--- src/rtl/mul_rs_scheduler.sv ---
// Shares one multiplier among NUM_RS reservation stations: round-robin issue,
// tag pipe matched to the multiplier latency, and a credit-guarded CDB result queue.
module mul_rs_scheduler #(
    parameter int NUM_RS    = 3,
    parameter int TAG_W     = 4,
    parameter int MUL_LAT   = 0,
    parameter int OUT_DEPTH = 2
) (
    input  logic                      clk,
    input  logic                      rst,
    input  logic [NUM_RS-1:0]         rs_valid,
    input  logic [NUM_RS*32-1:0]      rs_a,
    input  logic [NUM_RS*32-1:0]      rs_b,
    input  logic [NUM_RS*TAG_W-1:0]   rs_tag,
    output logic [NUM_RS-1:0]         rs_grant,
    input  logic                      flush,
    output logic [31:0]               mul_a,
    output logic [31:0]               mul_b,
    input  logic [63:0]               mul_p,
    output logic                      cdb_req,
    output logic [TAG_W-1:0]          cdb_tag,
    output logic [63:0]               cdb_data,
    input  logic                      cdb_grant,
    output logic                      busy
);
    localparam int PTR_W = $clog2(NUM_RS);
    localparam int QP_W  = $clog2(OUT_DEPTH);
    localparam int QC_W  = $clog2(OUT_DEPTH + 1);

    logic [PTR_W-1:0] rr_ptr;
    logic [PTR_W-1:0] win;
    logic [PTR_W-1:0] cand;
    logic             found;
    logic             issue_ok;
    logic             do_issue;
    logic             do_push;
    logic             do_pop;
    logic [3:0]       occupancy;

    logic [MUL_LAT:0] stage_valid;
    logic [TAG_W-1:0] stage_tag [MUL_LAT+1];

    logic [TAG_W-1:0] q_tag  [OUT_DEPTH];
    logic [63:0]      q_data [OUT_DEPTH];
    logic [QP_W-1:0]  q_head;
    logic [QP_W-1:0]  q_tail;
    logic [QC_W-1:0]  q_count;

    function automatic logic [QP_W-1:0] ptr_next(input logic [QP_W-1:0] p);
        return (p == QP_W'(OUT_DEPTH - 1)) ? '0 : p + 1'b1;
    endfunction

    // Every issued op owns a queue slot until popped, so in-flight plus queued
    // work may never exceed the queue depth; same-cycle pops are not credited.
    always_comb begin
        occupancy = 4'(q_count);
        for (int i = 0; i <= MUL_LAT; i++) begin
            occupancy = occupancy + 4'(stage_valid[i]);
        end
        issue_ok = occupancy < 4'(OUT_DEPTH);
    end

    always_comb begin
        found = 1'b0;
        win   = '0;
        cand  = '0;
        for (int k = 1; k <= NUM_RS; k++) begin
            cand = PTR_W'((int'(rr_ptr) + k) % NUM_RS);
            if (!found && rs_valid[cand]) begin
                found = 1'b1;
                win   = cand;
            end
        end
        do_issue = issue_ok && !flush && found;
        rs_grant = '0;
        if (do_issue) begin
            rs_grant[win] = 1'b1;
        end
    end

    // CDB handshake: the head is offered while cdb_req is high and leaves the
    // queue on any cycle where cdb_req and cdb_grant are both high.
    assign do_push  = stage_valid[MUL_LAT] && !flush;
    assign do_pop   = (q_count != '0) && cdb_grant;
    assign cdb_req  = (q_count != '0);
    assign cdb_tag  = cdb_req ? q_tag[q_head]  : '0;
    assign cdb_data = cdb_req ? q_data[q_head] : '0;
    assign busy     = (|stage_valid) || cdb_req;

    always_ff @(posedge clk) begin
        if (rst) begin
            rr_ptr      <= PTR_W'(NUM_RS - 1);
            mul_a       <= '0;
            mul_b       <= '0;
            stage_valid <= '0;
            for (int i = 0; i <= MUL_LAT; i++) begin
                stage_tag[i] <= '0;
            end
            for (int i = 0; i < OUT_DEPTH; i++) begin
                q_tag[i]  <= '0;
                q_data[i] <= '0;
            end
            q_head  <= '0;
            q_tail  <= '0;
            q_count <= '0;
        end else begin
            if (do_issue) begin
                rr_ptr       <= win;
                mul_a        <= rs_a[int'(win)*32 +: 32];
                mul_b        <= rs_b[int'(win)*32 +: 32];
                stage_tag[0] <= rs_tag[int'(win)*TAG_W +: TAG_W];
            end
            for (int i = 1; i <= MUL_LAT; i++) begin
                stage_tag[i] <= stage_tag[i-1];
            end

            if (flush) begin
                stage_valid <= '0;
                q_head      <= '0;
                q_tail      <= '0;
                q_count     <= '0;
            end else begin
                stage_valid[0] <= do_issue;
                for (int i = 1; i <= MUL_LAT; i++) begin
                    stage_valid[i] <= stage_valid[i-1];
                end
                assert (!(do_push && !do_pop && q_count == QC_W'(OUT_DEPTH)));
                if (do_push) begin
                    q_tag[q_tail]  <= stage_tag[MUL_LAT];
                    q_data[q_tail] <= mul_p;
                    q_tail         <= ptr_next(q_tail);
                end
                if (do_pop) begin
                    q_head <= ptr_next(q_head);
                end
                case ({do_push, do_pop})
                    2'b10:   q_count <= q_count + 1'b1;
                    2'b01:   q_count <= q_count - 1'b1;
                    default: q_count <= q_count;
                endcase
            end
        end
    end
endmodule

--- config.mk ---
export PLATFORM = ihp-sg13g2
export DESIGN_NAME = mul_rs_scheduler
export DESIGN_NICKNAME = d
export VERILOG_FILES = /design/src/rtl/mul_rs_scheduler.sv
export SDC_FILE = /design/constraint.sdc
export NUM_CORES = 1
export LEC_CHECK = 0
export ABC_AREA = 1
export BUFFER_PORTS_ARGS = -buffer_cell sg13g2_buf_2
export CORE_MARGIN = 18
export CORE_UTILIZATION = 53
export DETAILED_ROUTE_END_ITERATION = 8
export PLACE_DENSITY = 0.89
export SLEW_MARGIN = 30
export SYNTH_ARGS = -nofsm -noshare
export SYNTH_HDL_FRONTEND = slang
export SYNTH_SLANG_ARGS = --single-unit
--- constraint.sdc ---
create_clock -name clk -period 1.73 [get_ports clk]
set_input_delay 0.173 -clock clk [delete_from_list [all_inputs] [get_ports clk]]
set_output_delay 0.173 -clock clk [all_outputs]
set_load 0.02 [all_outputs]
==> results_dict.tcl, run 1 <==
set metrics [dict create \
    fmax_mhz 574 \
    antenna_found_initial 0 \
    maxSlewViolCount 0 \
    fillers 1817 \
    p_leak_uw 0.870 \
    port_buffers 411 \
    grt_max_degree 9 \
    detail_route.first_pass.iterations 5 \
    finalNetCount 2637 \
    vdd_drop_max_mv 12.4 \
    worst_pin_slew_ns 0.365 \
    tritoncts "built" \
    multi_input_area_sq_mm 0.00835 \
    grt_overflow_total 0 \
    cp-start-kind "flop" \
    syn_inst 1631 \
    drv_cap 0 \
    cp-end-kind "output pin" \
    p_seq_share_pct 54.1 \
    finalSetupViolations 3 \
    drv_fanout 0 \
    relSlewSlack_pct 85.4 \
    internal-power_uw 10400 \
    drt-metal2-wl_mm 27.3 \
    gp_congestion 0.661 \
    routedWlPerCell_um 23.6 \
    ff_latch_area_sq_mm 0.0104 \
    drcViolationCount 0 \
    cp_data_arrival_time_ns 1.57 \
    die_area_sq_mm 0.0561 \
    drt_iter0_markers 796 \
    status "complete, but fails checks" \
    hold_slack_ns 0.0447 \
    placed_area_sq_mm 0.0270 \
    synth.yosys.seq_area_share_pct 48.5 \
    die_h_um 237 \
    clock_path_buffers 3 \
    taps 0 \
    cp_slowest_stage_delay_ns 0.24 \
    violations "setup timing" \
    switchingPower_uw 2770 \
    dr_wl_metal4_mm 2.88 \
    dp_hpwl_mm 45.1 \
    hold_violations 0 \
    avgViaCountPerCell 5.30 \
    rows 52 \
    switching_share_pct 21.0 \
    power_density_mw_per_mm2 459 \
    layout_commonest_cell "nand2_1" \
    ctsHoldBuffers 0 \
    synth_area_sq_mm 0.0214 \
    clk_latency_ns 0.30 \
    drt-total-wl_mm 55.8 \
    ant_nets 0 \
    slowest_stage "dfrbpq_2" \
    worst_ep_required_time_ns 1.56 \
    cts.sinks 212 \
    cts-root-buf "buf_8" \
    first_global_vias 12500 \
    ys_ff_latch 212 \
    syn_area_per_cell_sq_um 13.1 \
    path_class "flop to output pin" \
    drive_above_1_share_pct 23.0 \
    metal3_length_mm 25.5 \
    grt_pass1_wl_mm 82.9 \
    crit_chain "xnor2_1, nand2_2, nand2_2, nand2_2, o21ai_1, nor2_2, buf_8, buf_8, nor2_2, buf_8" \
    h-tree-depth 2 \
    worstPathMaxFanout 8 \
    vias 12500 \
    fin_skew_ns 0.00659 \
    die_x_um 237 \
    pwr-share-comb_pct 15.9 \
    finalCritPeriodShare_pct 101 \
    pwr-share-clk_pct 30.0 \
    diodes 0 \
    clk_pin_slew_ns 0.03 \
    core_area_sq_mm 0.0394 \
    ys.warnings.count 1 \
    initial_core_util_pct 54.3 \
    rsz0062_at_grt "yes" \
    cts-buffers-inserted 32 \
    layout_common_cells "nand2_1 (533), buf_2 (442), inv_1 (284), tiehi (212), dfrbpq_1 (210)" \
    synth_cell_types 24 \
    area_growth_pct 34.1 \
    io_pins 412 \
    setup_slack_ns -0.0124 \
    grt_util_all_layers_pct 12.5 \
    finalCriticalPeriod_ns 1.74 \
    stdcell_area_sq_mm 0.0287 \
    hp-class "input pin to flop" \
]
[critical path, delay by kind of cell, from the launching register on]
| kind | cells | cell delay, ns |
|---|---|---|
| compound gates | 1 | 0.13 |
| xor+xnor | 1 | 0.20 |
| flops | 1 | 0.24 |
| simple gates | 5 | 0.42 |
| buf+inv | 3 | 0.27 |
[kinds of logic (layout without fill, tap and decap cells)]
| kind of cell | count (synthesis) | count (layout) | synth area share [%] |
|---|---|---|---|
| other cells | 1 | 212 | 0.0339 |
| flops | 212 | 212 | 48.5 |
| xor+xnor | 4 | 4 | 0.271 |
| buf+inv | 400 | 920 | 12.6 |
| simple gates | 730 | 730 | 26.5 |
| compound gates | 284 | 284 | 12.0 |
[sequential cells by signal (all words and copies together) (netlist names), named ones only]
register     flops
mul_a           32
q_tag            8
q_head           1
stage_tag        4
mul_b           32
rr_ptr           2
stage_valid      1
q_tail           1
q_count          2
q_data         128
[what timing repair did]
action | 4_1_cts | 5_1_grt
gates resized for setup | 10 | 31
setup buffers | 8 | 6
pin swaps | 8 | 11
setup endpoints to repair | 3 | 83
[power by group through the flow]
stage,Clock (uW),Combinational (uW),Sequential [uW]
2_1_floorplan,0,1150,7260
3_3_place_gp,0,1900,7180
3_5_place_dp,0,1950,7180
6_report,3960,2090,7130
4_1_cts,3990,1990,7130
5_1_grt,4160,2290,7150
[per-layer routing]
layer | global-route usage (%) | part of all wire [%]
Metal5 | 0 | 0.045
Metal3 | 20.6 | 46
Metal4 | 0.487 | 5.2
Metal2 | 29.9 | 49
[through the flow]
step	setup slack (ns)	instances	TNS, ns	power (uW)	util, %
after floorplan	0.397	1842	0	8400	-
after global placement	0.195	2316	0	9080	68.5
after detailed placement	0.0649	2316	0	9130	68.5
after CTS	0.000466	2357	0	13100	72.3
after global routing	-0.106	2362	-1.98	13600	72.8
final	-0.0124	2362	-0.0293	13200	72.8
[cell usage after synthesis]
| master | n | area share [%] |
|---|---|---|
| nand2_1 | 538 | 18 |
| inv_1 | 285 | 7.2 |
| dfrbpq_1 | 212 | 49 |
| o21ai_1 | 208 | 8.8 |
| nand3_1 | 141 | 6.0 |
| a21oi_1 | 76 | 3.2 |
| buf_1 | 69 | 2.3 |
| buf_2 | 25 | 1.1 |
| nand2_2 | 23 | 1.2 |
| nor2_1 | 14 | 0.47 |
| buf_4 | 9 | 0.61 |
| buf_8 | 7 | 0.77 |
| nor3_1 | 5 | 0.21 |
| nor2_2 | 4 | 0.20 |
| xnor2_1 | 3 | 0.20 |
| buf_16 | 2 | 0.42 |
| nand2b_1 | 2 | 0.085 |
| nor2b_1 | 2 | 0.085 |
| inv_2 | 1 | 0.034 |
| inv_4 | 1 | 0.051 |
| inv_8 | 1 | 0.085 |
| nor4_1 | 1 | 0.051 |
| tiehi | 1 | 0.034 |
| xor2_1 | 1 | 0.068 |
[final timing paths]
| kind | start | end | slack (ns) | cells after the start |
|---|---|---|---|---|
| max reg2reg | rr_ptr[0] | mul_b[3] | -0.01 | 16 |
| min reg2reg | mul_b[15] | mul_b[15] | 0.29 | 2 |
| max | rr_ptr[0] | rs_grant[2] | -0.01 | 10 |
| min | mul_p[9] | q_data[0][9] | 0.04 | 3 |
[area by class of cell]
class	count	area share, %
clock buffers	33	4.84
clock inverters	1	0.0379
inverters	288	5.54
multi-input cells	1018	29.1
flip-flops and latches	212	36.2
tie cells	212	5.36
repair buffers	598	18.9
Power figures use the tool's default switching activity.
==> run 2: changes to the inputs <==
Settings changed: CORE_MARGIN 18 to 20.
==> run 2 against run 1 <==
Against the previous run:
- the run now ends clean
- design area is 0.26% higher
- global-route usage about the same
- flip-flop and latch count did not move
- total power is 0.32% higher
- die area is 3.4% higher
- routed wire length is 2.6% higher
- clock-buffer cell count is the same
- clock power hardly changed
- utilization up 0.19 points
- worst hold slack better by 0.0024 ns
==> results_dict.tcl, run 2 (same netlist as run 1, synthesis figures left out) <==
set metrics [dict create \
    status "complete, no violations" \
    setup_slack_ns 0.0336 \
    die_x_um 241 \
    finalSetupViolations 0 \
    metal3_length_mm 26.8 \
    r2r_slack_ns 0.08 \
    io_pins 412 \
    clk_pin_slew_ns 0.03 \
    reg2regPathDepth 14 \
    worst_pin_slew_ns 0.372 \
    area_growth_pct 34.5 \
    layout_commonest_cell "nand2_1" \
    detail_route.first_pass.iterations 5 \
    routedWlPerCell_um 24.2 \
    clock_path_buffers 3 \
    gp_congestion 0.666 \
    regMostFlops "q_data" \
    drcViolationCount 0 \
    clk_latency_ns 0.30 \
    tritoncts "built" \
    cts.sinks 212 \
    layout.cells.non_filler 2366 \
    cp-start-kind "flop" \
    drv_cap 0 \
    worst_ep_required_time_ns 1.56 \
    worstHoldStart "mul_p[52]" \
    fmax_mhz 590 \
    avgViaCountPerCell 5.31 \
    hold_violations 0 \
    power_density_mw_per_mm2 459 \
    fin_tns_setup_ns 0 \
    die_h_um 241 \
    grt_pass1_wl_mm 86.1 \
    relSlewSlack_pct 85.2 \
    drt_iter0_markers 926 \
    hp-class "input pin to flop" \
    layout_common_cells "nand2_1 (537), buf_2 (440), inv_1 (284), tiehi (212), dfrbpq_1 (210)" \
    rows 52 \
    diodes 0 \
    vdd_drop_max_mv 15.7 \
    cts-root-buf "buf_8" \
    taps 0 \
    regToRegStartpoint "rr_ptr[0]" \
    maxSlewViolCount 0 \
    ant_nets 0 \
    finalCritPeriodShare_pct 98.1 \
    drv_fanout 0 \
    port_buffers 411 \
    h-tree-depth 2 \
    highest_layer "Metal4" \
    fin_skew_ns 0.00564 \
    hold-path-endpoint "q_data[0][52]" \
    drt-total-wl_mm 57.2 \
    core_area_sq_mm 0.0394 \
    dr_wl_metal4_mm 3.31 \
    reg.largest.list "q_data (128), mul_a (32), mul_b (32)" \
    post-place-ws_ns 0.0397 \
    die_area_sq_mm 0.0581 \
    placed_cells 2314 \
    hold_path_depth 3 \
    first_global_vias 12800 \
    finalNetCount 2641 \
    worstPathMaxFanout 8 \
    cp-end-kind "output pin" \
    cp_data_arrival_time_ns 1.52 \
    vias 12600 \
    regToRegEndpoint "mul_a[15]" \
    rsz0062_at_grt "yes" \
    antenna_found_initial 0 \
    finalCriticalPeriod_ns 1.70 \
    drt-metal2-wl_mm 27.1 \
    cts-buffers-inserted 32 \
    drive_above_1_share_pct 22.7 \
    p_leak_uw 0.873 \
    grt_max_degree 9 \
    dp_hpwl_mm 46.2 \
    path_class "flop to output pin" \
    largest_register_ffs 128 \
    grt_overflow_total 0 \
    initial_core_util_pct 54.3 \
    grt_util_all_layers_pct 12.5 \
]
## run 2: cell count changes in the layout (fill, tap and decap cells not counted), sizes merged
cell | before | now
buf | 631 | 635
## run 2: power breakdown
group | switching [uW] | internal, uW
combinational | 1270 | 859
clock | 1400 | 2550
sequential | 117 | 7020
total | 2790 | 10400
## run 2: layout make-up
type | instances | area [sq um]
Clock buffer | 33 | 1390
Clock inverter | 1 | 10.9
Fill cell | 1765 | 10700
Inverter | 288 | 1590
Multi-Input combinational cell | 1018 | 8340
Sequential cell | 212 | 10400
Tie cell | 212 | 1540
Timing Repair Buffer | 602 | 5520
## run 2: timing repair
action / in CTS / in global routing
setup buffers: 9 / 11
pin swaps: 9 / 8
hold buffers: 0 / 0
resized for setup: 18 / 27
endpoints found under the setup margin: 10 / 51
## run 2: through the flow
step / cell area, sq um / hold WS, ns / util (%) / power (uW)
global route: 28800 / 0.0226 / 73.0 / 13600
finish: 28800 / 0.0472 / 73.0 / 13200
CTS: 28500 / 0.0213 / 72.4 / 13100
global placement: 27000 / 0.277 / 68.4 / 9070
detailed placement: 27000 / 0.278 / 68.4 / 9120
floorplan: 22900 / 0.263 / - / 8400
## run 2: worst max-delay path by stage
stage,cells past startpoint,start,to
floorplan,14,rr_ptr[1],rs_grant[0]
global placement,16,rr_ptr[0],mul_a[0]
detailed placement,13,rr_ptr[0],mul_a[0]
CTS,11,rr_ptr[0],rs_grant[2]
global route,13,rr_ptr[0],rs_grant[0]
finish,13,rr_ptr[0],rs_grant[0]
## run 2: critical path: stages (launching register included)
cell and delay (ns):
dfrbpq_2 0.22, buf_8 0.09, nand2_2 0.05, nor2b_1 0.04
nor2_1 0.07, nand2_2 0.08, nand2_2 0.06, nor2_2 0.04
nor2_2 0.08, nand2_2 0.10, buf_8 0.10, buf_8 0.08
nor3_2 0.10, buf_2 0.13
## run 2: layer usage
layer / track usage (%) / vias to the layer above
Metal5: 0 / -
Metal1: - / 6435
Metal3: 20.8 / 527
Metal4: 0.375 / 0
Metal2: 29.9 / 5610
==> run 3: changes to the inputs <==
Settings changed: CAP_MARGIN from default to 20, PLACE_DENSITY 0.89 to 0.83.
==> run 3 against run 2 <==
Against the previous run:
- the flow now finishes with violations (setup timing)
- routed wire length down 2.5%
- fmax fell by 2.3%
- sequential power about the same
- critical path depth shrank 3
- via count shrank 2.2%
- worst hold slack worse by 0.0036 ns
- combinational power hardly changed
- total power barely moved
- register-to-register slack worse by 0.05 ns
- sequential share of layout area shrank 0.064 points
- critical path type unchanged
- largest cell class unchanged
==> results_dict.tcl, run 3 (same netlist as run 1, synthesis figures left out) <==
set metrics [dict create \
    status "complete, but fails checks" \
    violations "setup timing" \
    switching_share_pct 20.8 \
    dp_hpwl_mm 46.2 \
    core_area_sq_mm 0.0394 \
    layout_common_cells "nand2_1 (535), buf_2 (433), inv_1 (285), tiehi (212), dfrbpq_1 (210)" \
    finalSetupViolations 1 \
    rows 52 \
    grt_pass1_wl_mm 85.1 \
    port_buffers 411 \
    h-tree-depth 2 \
    finalCritPeriodShare_pct 100 \
    pwr-share-comb_pct 16.2 \
    power_uw 13200 \
    dr_wl_metal4_mm 2.61 \
    drive_above_1_share_pct 22.4 \
    vias 12300 \
    hp-class "input pin to flop" \
    drcViolationCount 0 \
    worstPathMaxFanout 6 \
    grt_util_all_layers_pct 12.4 \
    detail_route.first_pass.iterations 5 \
    cp-start-kind "flop" \
    die_area_sq_mm 0.0581 \
    internal-power_uw 10500 \
    ant_nets 0 \
    setup_slack_ns -0.00656 \
    hold_violations 0 \
    worst_pin_slew_ns 0.282 \
    fin_tns_setup_ns -0.00656 \
    grt_overflow_total 0 \
    regToRegEndpoint "mul_b[31]" \
    hold_path_depth 3 \
    reg2regPathDepth 15 \
    cp-endpoint "rs_grant[0]" \
    r2r_slack_ns 0.03 \
    final_core_util_pct 73.1 \
    metal3_length_mm 26.0 \
    path_class "flop to output pin" \
    vdd_drop_max_mv 12.4 \
    power_density_mw_per_mm2 458 \
    switchingPower_uw 2750 \
    rsz0062_at_grt "yes" \
    p_leak_uw 0.852 \
    fin_skew_ns 0.00550 \
    clock_path_buffers 3 \
    cts-root-buf "buf_8" \
    post-place-ws_ns 0.0424 \
    taps 0 \
    drt_iter0_markers 757 \
    drt-total-wl_mm 55.8 \
    diodes 0 \
    io_pins 412 \
    fmax_mhz 576 \
    maxSlewViolCount 0 \
    area_growth_pct 34.7 \
    relSlewSlack_pct 88.8 \
    finalCriticalPeriod_ns 1.74 \
    regToRegStartpoint "rr_ptr[0]" \
    cts.sinks 212 \
    drv_fanout 0 \
    cp-end-kind "output pin" \
    regMostFlops "q_data" \
    initial_core_util_pct 54.3 \
    cp-startpoint "rr_ptr[0]" \
    avgViaCountPerCell 5.18 \
    first_global_vias 12600 \
    clk_pin_slew_ns 0.03 \
    clk_latency_ns 0.30 \
    tritoncts "built" \
    finalNetCount 2649 \
    cp_data_arrival_time_ns 1.56 \
    p_seq_share_pct 53.9 \
    drt-metal2-wl_mm 27.0 \
    routedWlPerCell_um 23.5 \
    pwr-share-clk_pct 29.9 \
    worst_ep_required_time_ns 1.56 \
    gp_congestion 0.654 \
    grt_max_degree 9 \
    drv_cap 0 \
    die_h_um 241 \
    largest_register_ffs 128 \
    die_x_um 241 \
    antenna_found_initial 0 \
    reg.largest.list "q_data (128), mul_a (32), mul_b (32)" \
    layout_commonest_cell "nand2_1" \
    cts-buffers-inserted 32 \
    highest_layer "Metal5" \
]
==> run 3: layout make-up <==
cell class,instances,area (sq um)
inverters,288,1590
repair buffers,610,5560
tie cells,212,1540
clock buffers,33,1390
fillers,1849,10600
clock inverters,1,10.9
multi-input cells,1018,8350
flip-flops and latches,212,10400
==> run 3: worst min-delay path by stage <==
stage | from | endpoint | slack (ns)
after floorplan | q_head | flop | 0.26
after global placement | q_head | q_head | 0.27
after detailed placement | q_head | flop | 0.28
after CTS | mul_p[23] | q_data[0][23] | 0.03
after global routing | mul_p[47] | q_data[0][47] | 0.02
final | mul_p[14] | q_data[0][14] | 0.04
==> run 3: through the flow <==
stage          instance area, sq um  cells  hold slack [ns]
6_report                      28800   2374           0.0436
5_1_grt                       28800   2374           0.0221
4_1_cts                       28600   2366           0.0267
3_5_place_dp                  27100   2329            0.279
3_3_place_gp                  27100   2329            0.274
2_1_floorplan                 22900   1842            0.263
==> run 3: metal layers <==
metal / vias up / track usage (%)
Metal1: 6461 / -
Metal4: 6 / 0.803
Metal3: 383 / 20.6
Metal2: 5449 / 29.0
Metal5: - / 0.0595
==> run 3: critical path, cell delays in order, from the launching register on <==
cell and delay [ns]:
dfrbpq_2 0.22, xnor2_1 0.14, buf_1 0.10, nand2_1 0.04, nand3_1 0.14, nand3_1 0.09, buf_4 0.11, nand2_2 0.10
buf_8 0.11, nor3_2 0.07, buf_2 0.13
==> run 3: power by group through the flow <==
stage	sequential (uW)	combinational (uW)	clock, uW
after floorplan	7260	1150	0
after global placement	7170	1950	0
after detailed placement	7180	1990	0
after CTS	7130	2020	3980
after global routing	7140	2370	4150
final	7120	2140	3940
==> run 3: what timing repair did <==
item	in CTS	in global routing
setup buffers	3	8
gates resized for setup	6	31
setup endpoints to repair	3	32
hold buffers	0	0
pin swaps	3	15
